This run uses the IHP SG13G2 PDK with a modified .lib file. The gates' delay, capacitance and power values were changed, so the results differ from those of the original IHP SG13G2. The other PDK files (.lef, .gds, wire RC) are unchanged.

<file path="config.mk">
export PLATFORM = ihp-sg13g2
export DESIGN_NAME = regs_file_mp
export DESIGN_NICKNAME = d
export VERILOG_FILES = /design/src/rtl/regs_file_mp_pkg.sv /design/src/rtl/regs_file_bypass.sv /design/src/rtl/regs_file_mp.sv
export SDC_FILE = /design/constraint.sdc
export NUM_CORES = 2
export LEC_CHECK = 0
export BUFFER_PORTS_ARGS = -buffer_cell sg13g2_buf_2
export CORE_ASPECT_RATIO = 1.5
export CORE_MARGIN = 25
export CORE_UTILIZATION = 28
export DETAILED_ROUTE_END_ITERATION = 12
export LIB_FILES = /design/modified/sg13g2_stdcell_typ_1p20V_25C.lib
export PLACE_DENSITY_LB_ADDON = 0.08
export SLEW_MARGIN = 20
export SYNTH_ARGS = -nofsm -noshare
export SYNTH_HDL_FRONTEND = slang
export SYNTH_HIERARCHICAL = 1
export SYNTH_SLANG_ARGS = --single-unit
</file>
<file path="constraint.sdc">
create_clock -name clock -period 1.6 [get_ports clock]
set_input_delay 0.32 -clock clock [delete_from_list [all_inputs] [get_ports clock]]
set_output_delay 0.32 -clock clock [all_outputs]
set_load 0.01 [all_outputs]
</file>
<file path="src/rtl/regs_file_mp_pkg.sv">
// regs_file_mp_pkg: FSM state type and default sizing shared by the multi-port register file.
package regs_file_mp_pkg;
    typedef enum logic {INIT, RUN} state_e;
    localparam int DEF_DATA_W = 32;
    localparam int DEF_NREGS  = 32;
    localparam int DEF_NREAD  = 2;
endpackage

</file>
<file path="src/rtl/regs_file_bypass.sv">
// regs_file_bypass: one read port; forwards same-cycle writes, zeroes register 0 and INIT reads,
// and masks the pending-producer flag when the producer is writing back right now.
module regs_file_bypass #(
    parameter int DATA_W = 32,
    parameter int ADDR_W = 5
) (
    input  logic              run,
    input  logic [ADDR_W-1:0] raddr,
    input  logic              wen0,
    input  logic [ADDR_W-1:0] waddr0,
    input  logic [DATA_W-1:0] wdata0,
    input  logic              wen1,
    input  logic [ADDR_W-1:0] waddr1,
    input  logic [DATA_W-1:0] wdata1,
    input  logic [DATA_W-1:0] mem_rd,
    input  logic              busy_rd,
    output logic [DATA_W-1:0] rdata,
    output logic              rbusy
);
    logic hit0, hit1;
    // wen0/wen1 arrive already qualified with RUN and a nonzero address
    always_comb begin
        hit0  = wen0 && (waddr0 == raddr);
        hit1  = wen1 && (waddr1 == raddr);
        rdata = (!run || raddr == '0) ? '0 : hit1 ? wdata1 : hit0 ? wdata0 : mem_rd;
        rbusy = run && busy_rd && !(hit0 || hit1);
    end
endmodule

</file>
<file path="src/rtl/regs_file_mp.sv">
// regs_file_mp: two-write, NREAD-read register file with write bypass, per-register busy
// scoreboard and a one-register-per-cycle clearing sweep after reset.
module regs_file_mp
    import regs_file_mp_pkg::*;
#(
    parameter int DATA_W = DEF_DATA_W,
    parameter int NREGS  = DEF_NREGS,
    parameter int NREAD  = DEF_NREAD
) (
    input  logic                      clock,
    input  logic                      reset,
    input  logic                      we0,
    input  logic                      we1,
    input  logic [$clog2(NREGS)-1:0]  waddr0,
    input  logic [$clog2(NREGS)-1:0]  waddr1,
    input  logic [DATA_W-1:0]         wdata0,
    input  logic [DATA_W-1:0]         wdata1,
    input  logic [NREAD*$clog2(NREGS)-1:0] raddr,
    output logic [NREAD*DATA_W-1:0]   rdata,
    input  logic                      busy_set,
    input  logic [$clog2(NREGS)-1:0]  busy_addr,
    output logic [NREAD-1:0]          rbusy,
    output logic                      ready
);
    localparam int ADDR_W = $clog2(NREGS);

    state_e              state_q, state_d;
    logic [ADDR_W-1:0]   cnt_q, cnt_d;
    logic [DATA_W-1:0]   mem_q [NREGS];
    logic [DATA_W-1:0]   mem_d [NREGS];
    logic [NREGS-1:0]    busy_q, busy_d;
    logic                ready_q, ready_d;
    logic                run, wen0, wen1, set_en;

    always_comb begin
        run     = state_q == RUN;
        wen0    = run && we0 && (waddr0 != '0);
        wen1    = run && we1 && (waddr1 != '0);
        set_en  = run && busy_set && (busy_addr != '0);
        state_d = state_q;
        cnt_d   = cnt_q;
        mem_d   = mem_q;
        busy_d  = busy_q;
        if (!run) begin
            mem_d[cnt_q] = '0;
            cnt_d        = cnt_q + 1'b1;
            state_d      = (cnt_q == ADDR_W'(NREGS - 1)) ? RUN : INIT;
        end else begin
            if (wen0) begin
                mem_d[waddr0]  = wdata0;
                busy_d[waddr0] = 1'b0;
            end
            // port 1 applied last so it wins a same-address collision
            if (wen1) begin
                mem_d[waddr1]  = wdata1;
                busy_d[waddr1] = 1'b0;
            end
            if (set_en) busy_d[busy_addr] = 1'b1;
        end
        ready_d = state_d == RUN;
    end

    always_ff @(posedge clock) begin
        mem_q <= mem_d;
        if (reset) begin
            state_q <= INIT;
            cnt_q   <= '0;
            busy_q  <= '0;
            ready_q <= 1'b0;
        end else begin
            state_q <= state_d;
            cnt_q   <= cnt_d;
            busy_q  <= busy_d;
            ready_q <= ready_d;
        end
    end

    assign ready = ready_q;

    for (genvar g = 0; g < NREAD; g++) begin : g_rd
        regs_file_bypass #(.DATA_W(DATA_W), .ADDR_W(ADDR_W)) u_byp (
            .run    (run),
            .raddr  (raddr[g*ADDR_W +: ADDR_W]),
            .wen0   (wen0),
            .waddr0 (waddr0),
            .wdata0 (wdata0),
            .wen1   (wen1),
            .waddr1 (waddr1),
            .wdata1 (wdata1),
            .mem_rd (mem_q[raddr[g*ADDR_W +: ADDR_W]]),
            .busy_rd(busy_q[raddr[g*ADDR_W +: ADDR_W]]),
            .rdata  (rdata[g*DATA_W +: DATA_W]),
            .rbusy  (rbusy[g])
        );
    end
endmodule

</file>
<file path="ihp-sg13g2_excerpts/config.mk">
# Excerpt of ihp-sg13g2/config.mk
# A value set with ?= is a default, which the design's own settings replace.
export DONT_USE_CELLS += \
sg13g2_lgcp_1 \
sg13g2_sighold \
sg13g2_slgcp_1 \
sg13g2_dfrbp_2
export CORE_MARGIN ?= 17.5
export PLACE_DENSITY ?= 0.65
export MIN_ROUTING_LAYER    ?= Metal2
export MAX_ROUTING_LAYER    ?= Metal5
</file>
<file path="ihp-sg13g2_excerpts/tech.lef">
# Excerpt of ihp-sg13g2/lef/sg13g2_tech.lef
LAYER Metal1
  TYPE ROUTING ;
  DIRECTION HORIZONTAL ;
  PITCH 0.42 ;
  WIDTH 0.16 ;
END Metal1
LAYER Metal2
  TYPE ROUTING ;
  DIRECTION VERTICAL ;
  PITCH 0.48 ;
  WIDTH 0.20 ;
END Metal2
LAYER Metal3
  TYPE ROUTING ;
  DIRECTION HORIZONTAL ;
  PITCH 0.42 ;
  WIDTH 0.20 ;
END Metal3
LAYER Metal4
  TYPE ROUTING ;
  DIRECTION VERTICAL ;
  PITCH 0.48 ;
  WIDTH 0.20 ;
END Metal4
LAYER Metal5
  TYPE ROUTING ;
  DIRECTION HORIZONTAL ;
  PITCH 0.42 ;
  WIDTH 0.20 ;
END Metal5
# Excerpt of ihp-sg13g2/lef/sg13g2_stdcell.lef
SITE CoreSite
  CLASS CORE ;
  SIZE 0.48 BY 3.78 ;
END CoreSite
</file>
<file path="ihp-sg13g2_excerpts/setRC.tcl">
# Excerpt of ihp-sg13g2/setRC.tcl
# kohm/um and pF/um, for estimates until the routed wires are extracted.
set_layer_rc -layer Metal2 -resistance 2.53519E-03 -capacitance 1.69121E-04
set_layer_rc -layer Metal3 -resistance 1.54329E-03 -capacitance 1.82832E-04
set_layer_rc -layer Metal4 -resistance 6.31424E-04 -capacitance 1.66454E-04
set_layer_rc -layer Metal5 -resistance 6.84051E-04 -capacitance 8.57431E-05
set_wire_rc -signal -resistance 2.07259E-03 -capacitance 1.73072E-04
set_wire_rc -clock -resistance 2.48603E-03 -capacitance 1.44812E-04
</file>
<file path="ihp-sg13g2_excerpts/modified/cells.lib">
/* Modified .lib (not the original IHP SG13G2 values) */
/* An excerpt, not the whole library; the values are the modified ones that the flow read. Cells:
   for some kinds of gate, the type with the most total area after synthesis. It also covers part of
   the worst setup path after layout. Delay tables are given for some arcs of that path, cut to the
   rows and columns near its slews and loads. Where several tables fit an arc's edges, the slowest
   sets its delay; tables that set no delay on this path are left out. The other tables are samples,
   cut to their first index points. Other cells, attributes and tables are omitted. */
/* /design/modified/sg13g2_stdcell_typ_1p20V_25C.lib (modified) */
library (sg13g2_stdcell_typ_1p20V_25C) {
  delay_model : table_lookup;
  capacitive_load_unit (1,pf);
  leakage_power_unit : "1pW";
  time_unit : "1ns";
  voltage_unit : "1V";
  input_threshold_pct_fall : 50;
  input_threshold_pct_rise : 50;
  nom_voltage : 1.2;
  output_threshold_pct_fall : 50;
  output_threshold_pct_rise : 50;
  slew_lower_threshold_pct_fall : 20;
  slew_lower_threshold_pct_rise : 20;
  slew_upper_threshold_pct_fall : 80;
  slew_upper_threshold_pct_rise : 80;
  power_lut_template (POWER_7x7ds1) {
    variable_1 : input_transition_time;
    variable_2 : total_output_net_capacitance;
  }
  lu_table_template (TIMING_DELAY_7x7ds1) {
    variable_1 : input_net_transition;
    variable_2 : total_output_net_capacitance;
  }
  power_lut_template (passive_POWER_7x1ds1) {
    variable_1 : input_transition_time;
  }
  cell (sg13g2_a221oi_1) {
    area : 14.5152;
    pin (Y) {
      direction : "output";
      function : "!((A1*A2)+(B1*B2)+C1)";
      timing () {
        related_pin : "B1";
        timing_sense : negative_unate;
        timing_type : combinational;
        when : "(A1 * !A2 * B2 * !C1)";
        cell_fall (TIMING_DELAY_7x7ds1) {
          index_1 ("0.0186, 0.0966");
          index_2 ("0.001, 0.0234, 0.039");
          values ( \
            "0.0283332, 0.0871367, 0.127086", \
            "0.0478858, 0.113378, 0.153601" \
          );
        }
      }
    }
    pin (A1) {
      direction : "input";
      capacitance : 0.00296655;
    }
    pin (A2) {
      direction : "input";
      capacitance : 0.00300247;
    }
    pin (B1) {
      direction : "input";
      capacitance : 0.00292453;
    }
    pin (B2) {
      direction : "input";
      capacitance : 0.00302059;
    }
    pin (C1) {
      direction : "input";
      capacitance : 0.0028559;
    }
  }
  cell (sg13g2_a22oi_1) {
    area : 10.8486;
    cell_leakage_power : 133.31;
    pin (Y) {
      direction : "output";
      function : "!((A1*A2)+(B1*B2))";
      internal_power () {
        related_pin : "B2";
        rise_power (POWER_7x7ds1) {
          index_1 ("0.0186, 0.0966");
          index_2 ("0.001, 0.0234");
          values ( \
            "0.00242259, 0.00265135", \
            "0.00217468, 0.00243967" \
          );
        }
      }
    }
    pin (A1) {
      direction : "input";
      capacitance : 0.00310361;
    }
    pin (A2) {
      direction : "input";
      capacitance : 0.00309569;
    }
    pin (B1) {
      direction : "input";
      capacitance : 0.00303787;
    }
    pin (B2) {
      direction : "input";
      capacitance : 0.00301539;
    }
  }
  cell (sg13g2_and3_1) {
    area : 12.7008;
    cell_leakage_power : 118.796;
    pin (X) {
      direction : "output";
      function : "(A*B*C)";
      timing () {
        related_pin : "A";
        timing_sense : positive_unate;
        timing_type : combinational;
        cell_rise (TIMING_DELAY_7x7ds1) {
          index_1 ("0.0186, 0.0966, 0.174");
          index_2 ("0.001, 0.0234");
          values ( \
            "0.0566373, 0.10427", \
            "0.076671, 0.124625", \
            "0.0912549, 0.140176" \
          );
        }
      }
    }
    pin (A) {
      direction : "input";
      capacitance : 0.00286536;
    }
    pin (B) {
      direction : "input";
      capacitance : 0.00284128;
    }
    pin (C) {
      direction : "input";
      capacitance : 0.0028504;
    }
  }
  cell (sg13g2_buf_1) {
    area : 7.2576;
    pin (X) {
      direction : "output";
      function : "A";
      timing () {
        related_pin : "A";
        timing_sense : positive_unate;
        timing_type : combinational;
        cell_fall (TIMING_DELAY_7x7ds1) {
          index_1 ("0.0186, 0.0966, 0.174");
          index_2 ("0.0234, 0.039, 0.0648");
          values ( \
            "0.0884706, 0.117075, 0.164138", \
            "0.116552, 0.14521, 0.19231", \
            "0.13404, 0.162788, 0.210014" \
          );
        }
      }
    }
    pin (A) {
      direction : "input";
      capacitance : 0.00228602;
    }
  }
  cell (sg13g2_buf_8) {
    area : 23.5872;
    cell_leakage_power : 498.737;
    pin (X) {
      direction : "output";
      function : "A";
    }
    pin (A) {
      direction : "input";
      capacitance : 0.00865144;
    }
  }
  cell (sg13g2_dfrbpq_1) {
    area : 48.9888;
    cell_leakage_power : 270.573;
    pin (Q) {
      direction : "output";
      function : "IQ";
      timing () {
        related_pin : "CLK";
        timing_sense : non_unate;
        timing_type : rising_edge;
        cell_rise (TIMING_DELAY_7x7ds1) {
          index_1 ("0.0186, 0.0966");
          index_2 ("0.001, 0.0234");
          values ( \
            "0.14537, 0.206047", \
            "0.180311, 0.241523" \
          );
        }
      }
    }
    pin (CLK) {
      direction : "input";
      capacitance : 0.00315744;
      internal_power () {
        rise_power (passive_POWER_7x1ds1) {
          index_1 ("0.0186, 0.0966, 0.174");
          values ( \
            "0.00817463, 0.00788877, 0.00790831" \
          );
        }
      }
    }
    pin (D) {
      direction : "input";
      capacitance : 0.00161837;
    }
    pin (RESET_B) {
      direction : "input";
      capacitance : 0.00579879;
    }
    ff (IQ,IQN) {
      clear : "RESET_B'";
      clocked_on : "CLK";
      next_state : "D";
    }
  }
  cell (sg13g2_inv_1) {
    area : 5.4432;
    cell_leakage_power : 51.6626;
    pin (Y) {
      direction : "output";
      function : "!(A)";
      timing () {
        related_pin : "A";
        timing_sense : negative_unate;
        timing_type : combinational;
        cell_rise (TIMING_DELAY_7x7ds1) {
          index_1 ("0.0186, 0.0966, 0.174");
          index_2 ("0.001, 0.0234");
          values ( \
            "0.020976, 0.0865948", \
            "0.0406301, 0.129927", \
            "0.0504485, 0.164251" \
          );
        }
      }
    }
    pin (A) {
      direction : "input";
      capacitance : 0.00249468;
    }
  }
  cell (sg13g2_mux4_1) {
    area : 38.1024;
    cell_leakage_power : 292.934;
    pin (X) {
      direction : "output";
      function : "(A0*(!S0*!S1))+(A1*(S0*!S1))+(A2*(!S0*S1))+(A3*(S0*S1))";
      timing () {
        related_pin : "A0";
        timing_sense : positive_unate;
        timing_type : combinational;
        cell_rise (TIMING_DELAY_7x7ds1) {
          index_1 ("0.0186, 0.0966");
          index_2 ("0.001, 0.0234");
          values ( \
            "0.0824958, 0.130305", \
            "0.102268, 0.150158" \
          );
        }
      }
      internal_power () {
        related_pin : "S1";
        rise_power (POWER_7x7ds1) {
          index_1 ("0.0186, 0.0966, 0.174");
          index_2 ("0.001, 0.0234, 0.039");
          values ( \
            "0.00475934, 0.00495083, 0.00498008", \
            "0.00494712, 0.00517905, 0.00519428", \
            "0.00512116, 0.00529659, 0.00534267" \
          );
        }
      }
    }
    pin (A0) {
      direction : "input";
      capacitance : 0.00361712;
    }
    pin (A1) {
      direction : "input";
      capacitance : 0.00358766;
    }
    pin (A2) {
      direction : "input";
      capacitance : 0.00361537;
    }
    pin (A3) {
      direction : "input";
      capacitance : 0.00369565;
    }
    pin (S0) {
      direction : "input";
      capacitance : 0.0107234;
    }
    pin (S1) {
      direction : "input";
      capacitance : 0.00652346;
    }
  }
  cell (sg13g2_nand2_1) {
    area : 7.2576;
    cell_leakage_power : 78.8082;
    pin (Y) {
      direction : "output";
      function : "!(A*B)";
    }
    pin (A) {
      direction : "input";
      capacitance : 0.0031168;
    }
    pin (B) {
      direction : "input";
      capacitance : 0.00321637;
    }
  }
  cell (sg13g2_nand4_1) {
    area : 10.8864;
    pin (Y) {
      direction : "output";
      function : "!(A*B*C*D)";
      timing () {
        related_pin : "A";
        timing_sense : negative_unate;
        timing_type : combinational;
        cell_fall (TIMING_DELAY_7x7ds1) {
          index_1 ("0.0186, 0.0966");
          index_2 ("0.0234, 0.039");
          values ( \
            "0.160623, 0.243926", \
            "0.183261, 0.266876" \
          );
        }
      }
    }
    pin (A) {
      direction : "input";
      capacitance : 0.00310071;
    }
    pin (B) {
      direction : "input";
      capacitance : 0.00325117;
    }
    pin (C) {
      direction : "input";
      capacitance : 0.0032714;
    }
    pin (D) {
      direction : "input";
      capacitance : 0.00323929;
    }
  }
  cell (sg13g2_nor2b_1) {
    area : 9.072;
    cell_leakage_power : 70.3393;
    pin (Y) {
      direction : "output";
      function : "!(A+!B_N)";
      timing () {
        related_pin : "A";
        timing_sense : negative_unate;
        timing_type : combinational;
        cell_rise (TIMING_DELAY_7x7ds1) {
          index_1 ("0.0186, 0.0966, 0.174");
          index_2 ("0.001, 0.0234, 0.039");
          values ( \
            "0.0406203, 0.193301, 0.296994", \
            "0.0669922, 0.233864, 0.337689", \
            "0.0812087, 0.272322, 0.377785" \
          );
        }
      }
    }
    pin (A) {
      direction : "input";
      capacitance : 0.00292348;
    }
    pin (B_N) {
      direction : "input";
      capacitance : 0.00226593;
    }
  }
  cell (sg13g2_o21ai_1) {
    area : 9.072;
    cell_leakage_power : 86.1152;
    pin (Y) {
      direction : "output";
      function : "!((A1+A2)*B1)";
      timing () {
        related_pin : "B1";
        timing_sense : negative_unate;
        timing_type : combinational;
        when : "(!A1 * A2)";
        cell_rise (TIMING_DELAY_7x7ds1) {
          index_1 ("0.174, 0.3294");
          index_2 ("0.039, 0.0648, 0.108");
          values ( \
            "0.209888, 0.286883, 0.412825", \
            "0.271381, 0.357702, 0.488888" \
          );
        }
      }
    }
    pin (A1) {
      direction : "input";
      capacitance : 0.00343898;
    }
    pin (A2) {
      direction : "input";
      capacitance : 0.00340741;
    }
    pin (B1) {
      direction : "input";
      capacitance : 0.00327382;
    }
  }
  cell (sg13g2_or3_1) {
    area : 12.7008;
    cell_leakage_power : 86.5653;
    pin (X) {
      direction : "output";
      function : "(A+B+C)";
      timing () {
        related_pin : "A";
        timing_sense : positive_unate;
        timing_type : combinational;
        cell_rise (TIMING_DELAY_7x7ds1) {
          index_1 ("0.0186, 0.0966");
          index_2 ("0.001, 0.0234, 0.039");
          values ( \
            "0.045835, 0.0938599, 0.124894", \
            "0.0748638, 0.123169, 0.154174" \
          );
        }
      }
    }
    pin (A) {
      direction : "input";
      capacitance : 0.00228292;
    }
    pin (B) {
      direction : "input";
      capacitance : 0.00222431;
    }
    pin (C) {
      direction : "input";
      capacitance : 0.00211471;
    }
  }
  cell (sg13g2_tiehi) {
    area : 7.2576;
    cell_leakage_power : 58.0661;
    pin (L_HI) {
      direction : "output";
      function : "1";
    }
  }
  cell (sg13g2_xnor2_1) {
    area : 14.5152;
    cell_leakage_power : 99.3312;
    pin (Y) {
      direction : "output";
      function : "!(A^B)";
      timing () {
        related_pin : "A";
        timing_sense : non_unate;
        timing_type : combinational;
        cell_rise (TIMING_DELAY_7x7ds1) {
          index_1 ("0.0186, 0.0966, 0.174");
          index_2 ("0.001, 0.0234");
          values ( \
            "0.0435169, 0.149132", \
            "0.0655502, 0.174866", \
            "0.0792378, 0.197094" \
          );
        }
      }
    }
    pin (A) {
      direction : "input";
      capacitance : 0.00652128;
    }
    pin (B) {
      direction : "input";
      capacitance : 0.00590244;
    }
  }
}
</file>
(results with the modified .lib)
======== Cells and area after synthesis, for the excerpt's cell types ========
cells by type
  cell                           count  area of all instances (sq um)
  dfrbpq_1                       1061   51977.1
  mux4_1                         466    17755.7
  a22oi_1                        916    9937.3
  nand2_1                        1049   7613.2
  o21ai_1                        832    7547.9
  buf_8                          188    4434.4
  inv_1                          554    3015.5
  buf_1                          372    2699.8
  nor2b_1                        196    1778.1
  a221oi_1                       87     1262.8
  and3_1                         69     876.4
  nand4_1                        26     283.0
  xnor2_1                        14     203.2
  or3_1                          4      50.8
  tiehi                          1      7.3
  types not in the excerpt (22)  1582   18755.5
  all cells                      7417   128198.1

======== Slew, load and delay along the final worst setup path ========
With extracted wires. A load is pins plus wire; the timer also models wire resistance, so a delay can differ from the table's value at that load.
launch
  path kind ............................... input-to-output
  input arrival ........................... 0.3200 ns
arcs
  cell      pins     edge in and out  wire delay to the input (ns)  slew at the input (ns)  fanout  load capacitance (pF)  arc delay (ns)  output arrival (ns)
  buf_8     A to X   fall to fall     0.0002                        0.0003                  4       0.1019                 0.0674          0.3876
  buf_8     A to X   fall to fall     0.0098                        0.0485                  6       0.0674                 0.0814          0.4787
  buf_1     A to X   fall to fall     0.0014                        0.0333                  6       0.0406                 0.1248          0.6049
  o21ai_1   A1 to Y  fall to rise     0.0009                        0.1070                  1       0.0312                 0.2725          0.8783
  a22oi_1   A2 to Y  rise to fall     0.0015                        0.2880                  1       0.0064                 0.0944          0.9742
  nand3_1   B to Y   fall to rise     0.0001                        0.0578                  1       0.0036                 0.0352          1.0095
  nand4_1   A to Y   rise to fall     0.0000                        0.0431                  1       0.0363                 0.2358          1.2453
  o21ai_1   B1 to Y  fall to rise     0.0022                        0.2823                  1       0.0581                 0.3121          1.5596
  buf_8     A to X   rise to rise     0.0050                        0.5110                  1       0.0047                 0.1510          1.7156
  a221oi_1  B1 to Y  rise to fall     0.0000                        0.0318                  1       0.0151                 0.0692          1.7848
  buf_2     A to X   fall to fall     0.0003                        0.0795                  1       0.0155                 0.0894          1.8745
at the end point
  data arrival time ....................... 1.8748 ns
  data required time ...................... 1.2800 ns
  slack ................................... -0.5948 ns

(results with the modified .lib)
==> metrics.txt <==
status complete, but fails checks; failing checks max-fanout violations, negative setup slack; Synth area leaders dfrbpq_1, mux4_1, a22oi_1, nand2_1, o21ai_1; Setup Skew 0.0196 ns; Routed WL per cell between 60 and 70 um; startpoint class of the critical path primary input; Int Power 39.2 mW; post-route ant nets 0; Clock Latency Late Sink around 0.35 ns; GR Overflow Total 0; synthesized cell area about 130000 sq um; Crit Path Category primary input to output port; switching pwr 14.2 mW; Starting Density 0.282; Peak VDD IR around 18000 uV; Total GRT Usage 0.141; Yosys top cell area share 0.405; Critical Path RT 1.28 ns; die area approximately 530000 sq um; Max Root-Sink Buffers 4; mean number of vias per cell 7.19; max layer used Metal5; Die Y 879 um; initial antenna violation count 25; Yosys reg bits 1061; global-route wire length before repair a little under 800000 um; area leader, netlist dfrbpq_1; register area share after synthesis 0.405; crit path time final between 2 and 2.5 ns; CTS root buffer buf_16; FP Rows 218; Syn Inst Count 7417; DRC 0; pin count of the biggest net entering global routing 9; Final setup viols between 60 and 70; Num Clock Sinks 1061; Fill cells 29200; class of the worst hold path primary input to flop; Core ar. 455000 sq um; Synth Area per Inst 17.3 sq um; gpl congestion ~0.54; RSZ-0062 raised after global routing true; Tapcells 0; Final Instance Area 163000 sq um; DRT Pass-1 Iters 5; DRT Wirelength ~600000 um; total of max-cap violations 0; P_leak around 19000 nW; crit path DAT 1.87 ns; crit-path max FO 6; Area Growth Syn to Fin 27.2%; combinational share of power 0.103; Die W around 600 um; Metal3 wire length 248000 um; Yosys Warn Count 5; H-tree depth 5; Placed Area 152000 sq um; slew margin rel. 0.779; final hold viol count 0; Metal2 WL just over 300000 um; WL Metal4 50000 um; Reg power frac 0.509; worst hold slack 0.219 ns; PortBufs between 150 and 200; fraction of layout cells with a size suffix above 1 0.180; TritonCTS clock tree built; vias in the first global route 66800; # nets final 9999; max-fanout violation count 1; Main synth FF type dfrbpq_1; Reg clk slew, reported paths 0.02 ns; Starting DRT DRC Count 7572; switching share of power 0.266; setup slack after layout -0.595 ns; CP endpoint kind output port; worst slew pin tran around 0.55 ns; final period utilization 1.37; highest clock rate 456 MHz; pwr/cell area 327 nW/um^2; final max-slew violation count 0; Vias 71300; CTS buffer count 174; Netlist cell types 37; IO Count 161; total negative slack -12.82 ns; DP HPWL 489000 um; clock share of power 0.388
[worst max-delay path, stage by stage]
cell and delay (ns):
buf_8 0.07, buf_8 0.08, buf_1 0.12, o21ai_1 0.27
a22oi_1 0.09, nand3_1 0.04, nand4_1 0.24, o21ai_1 0.31
buf_8 0.15, a221oi_1 0.07, buf_2 0.09
[final timing paths]
kind / from / to / slack, ns / cells past startpoint
max: raddr[5] / rdata[34] / -0.59 / 11
min: wdata1[10] / mem_q[266] / 0.22 / 3
max reg2reg: ready / mem_q[485] / 0 / 12
min reg2reg: mem_q[1022] / mem_q[1022] / 0.25 / 1
[cell families (layout without fill, tap and decap cells)]
kind of cell / after synthesis / count (layout) / synth area share
AO/OA/AOI/OAI: 2104 / 2104 / 0.166
XOR/XNOR: 23 / 23 / 0.00260
buffers and inverters: 1571 / 3013 / 0.122
flip-flops: 1061 / 1061 / 0.405
multiplexers: 754 / 754 / 0.179
other: 1 / 1070 / 0.0000566
AND/OR/NAND/NOR: 1903 / 1903 / 0.124
[cells in the final DEF (no fill, tap or decap), types with 14 or more instances in the layout]
cell           netlist  final
tiehi                1   1061
nand2_1           1049   1041
dfrbpq_1          1061   1017
a22oi_1            916    916
o21ai_1            832    832
buf_1              372    765
buf_8              188    645
inv_1              554    552
buf_2              280    540
mux4_1             466    466
mux2_1             288    288
buf_4              163    265
a21oi_1            231    228
buf_16              14    207
nor2b_1            196    190
nand2b_1           145    145
nor2_1             119    110
nand3_1            103    103
and2_1              94     89
a221oi_1            87     87
and3_1              69     69
dfrbpq_2             0     44
dlygate4sd3_1        0     36
a21o_1              35     35
nand4_1             26     26
nor3_2              17     25
nor3_1              32     24
nor4_2              16     20
xnor2_1             14     14
[what timing repair did]
action	CTS	global route
hold buffers	35	1
endpoints found under the hold margin	57	1
setup buffers	14	55
endpoints found under the setup margin	66	355
pin swaps	129	43
resized for setup	98	97
[synthesized netlist by cell type (119+ instances only)]
master and number:
dfrbpq_1 1061, nand2_1 1049, a22oi_1 916, o21ai_1 832, inv_1 554, mux4_1 466, buf_1 372, mux2_1 288
buf_2 280, a21oi_1 231, nor2b_1 196, buf_8 188, buf_4 163, nand2b_1 145, nor2_1 119
[per-stage QoR]
stage | instances | util | setup slack (ns) | power (mW)
2_1_floorplan | 8477 | - | 0.0474 | 30.4
3_3_place_gp | 9635 | 0.334 | -0.701 | 32.7
3_5_place_dp | 9635 | 0.334 | -0.707 | 32.7
4_1_cts | 9870 | 0.356 | -0.722 | 53.2
5_1_grt | 9925 | 0.359 | -0.777 | 54.7
6_report | 9928 | 0.359 | -0.595 | 53.4
[flip-flops by register name (all words and copies together) (netlist names)]
signal,flops
ready,1
busy_q,31
mem_q,1024
cnt_q,5
[final cells by class]
class,count,area [sq um],area share
antenna,9,49.0,0.000300
clock buffer,189,8570,0.0526
clock inverter,1,10.9,0.0000667
inverter,554,3020,0.0185
multi-input combinational,4784,60800,0.373
sequential,1061,52100,0.319
tie,1061,7700,0.0472
timing repair buffer,2269,30900,0.190
[power groups by stage]
| stage | Combinational [mW] | Clock (mW) | Sequential, mW |
|---|---|---|---|
| 3_5_place_dp | 5.35 | 0 | 27.3 |
| 2_1_floorplan | 3.15 | 0 | 27.2 |
| 4_1_cts | 5.41 | 20.6 | 27.2 |
| 3_3_place_gp | 5.35 | 0 | 27.3 |
| 5_1_grt | 5.88 | 21.7 | 27.2 |
| 6_report | 5.51 | 20.7 | 27.2 |
[metal layers]
layer / vias to the layer above / global-route usage
Metal1: 31800 / -
Metal2: 35600 / 0.350
Metal4: 87 / 0.0176
Metal3: 3872 / 0.211
Metal5: - / 0.000140
Note: power is estimated with default switching activity, not from simulation.
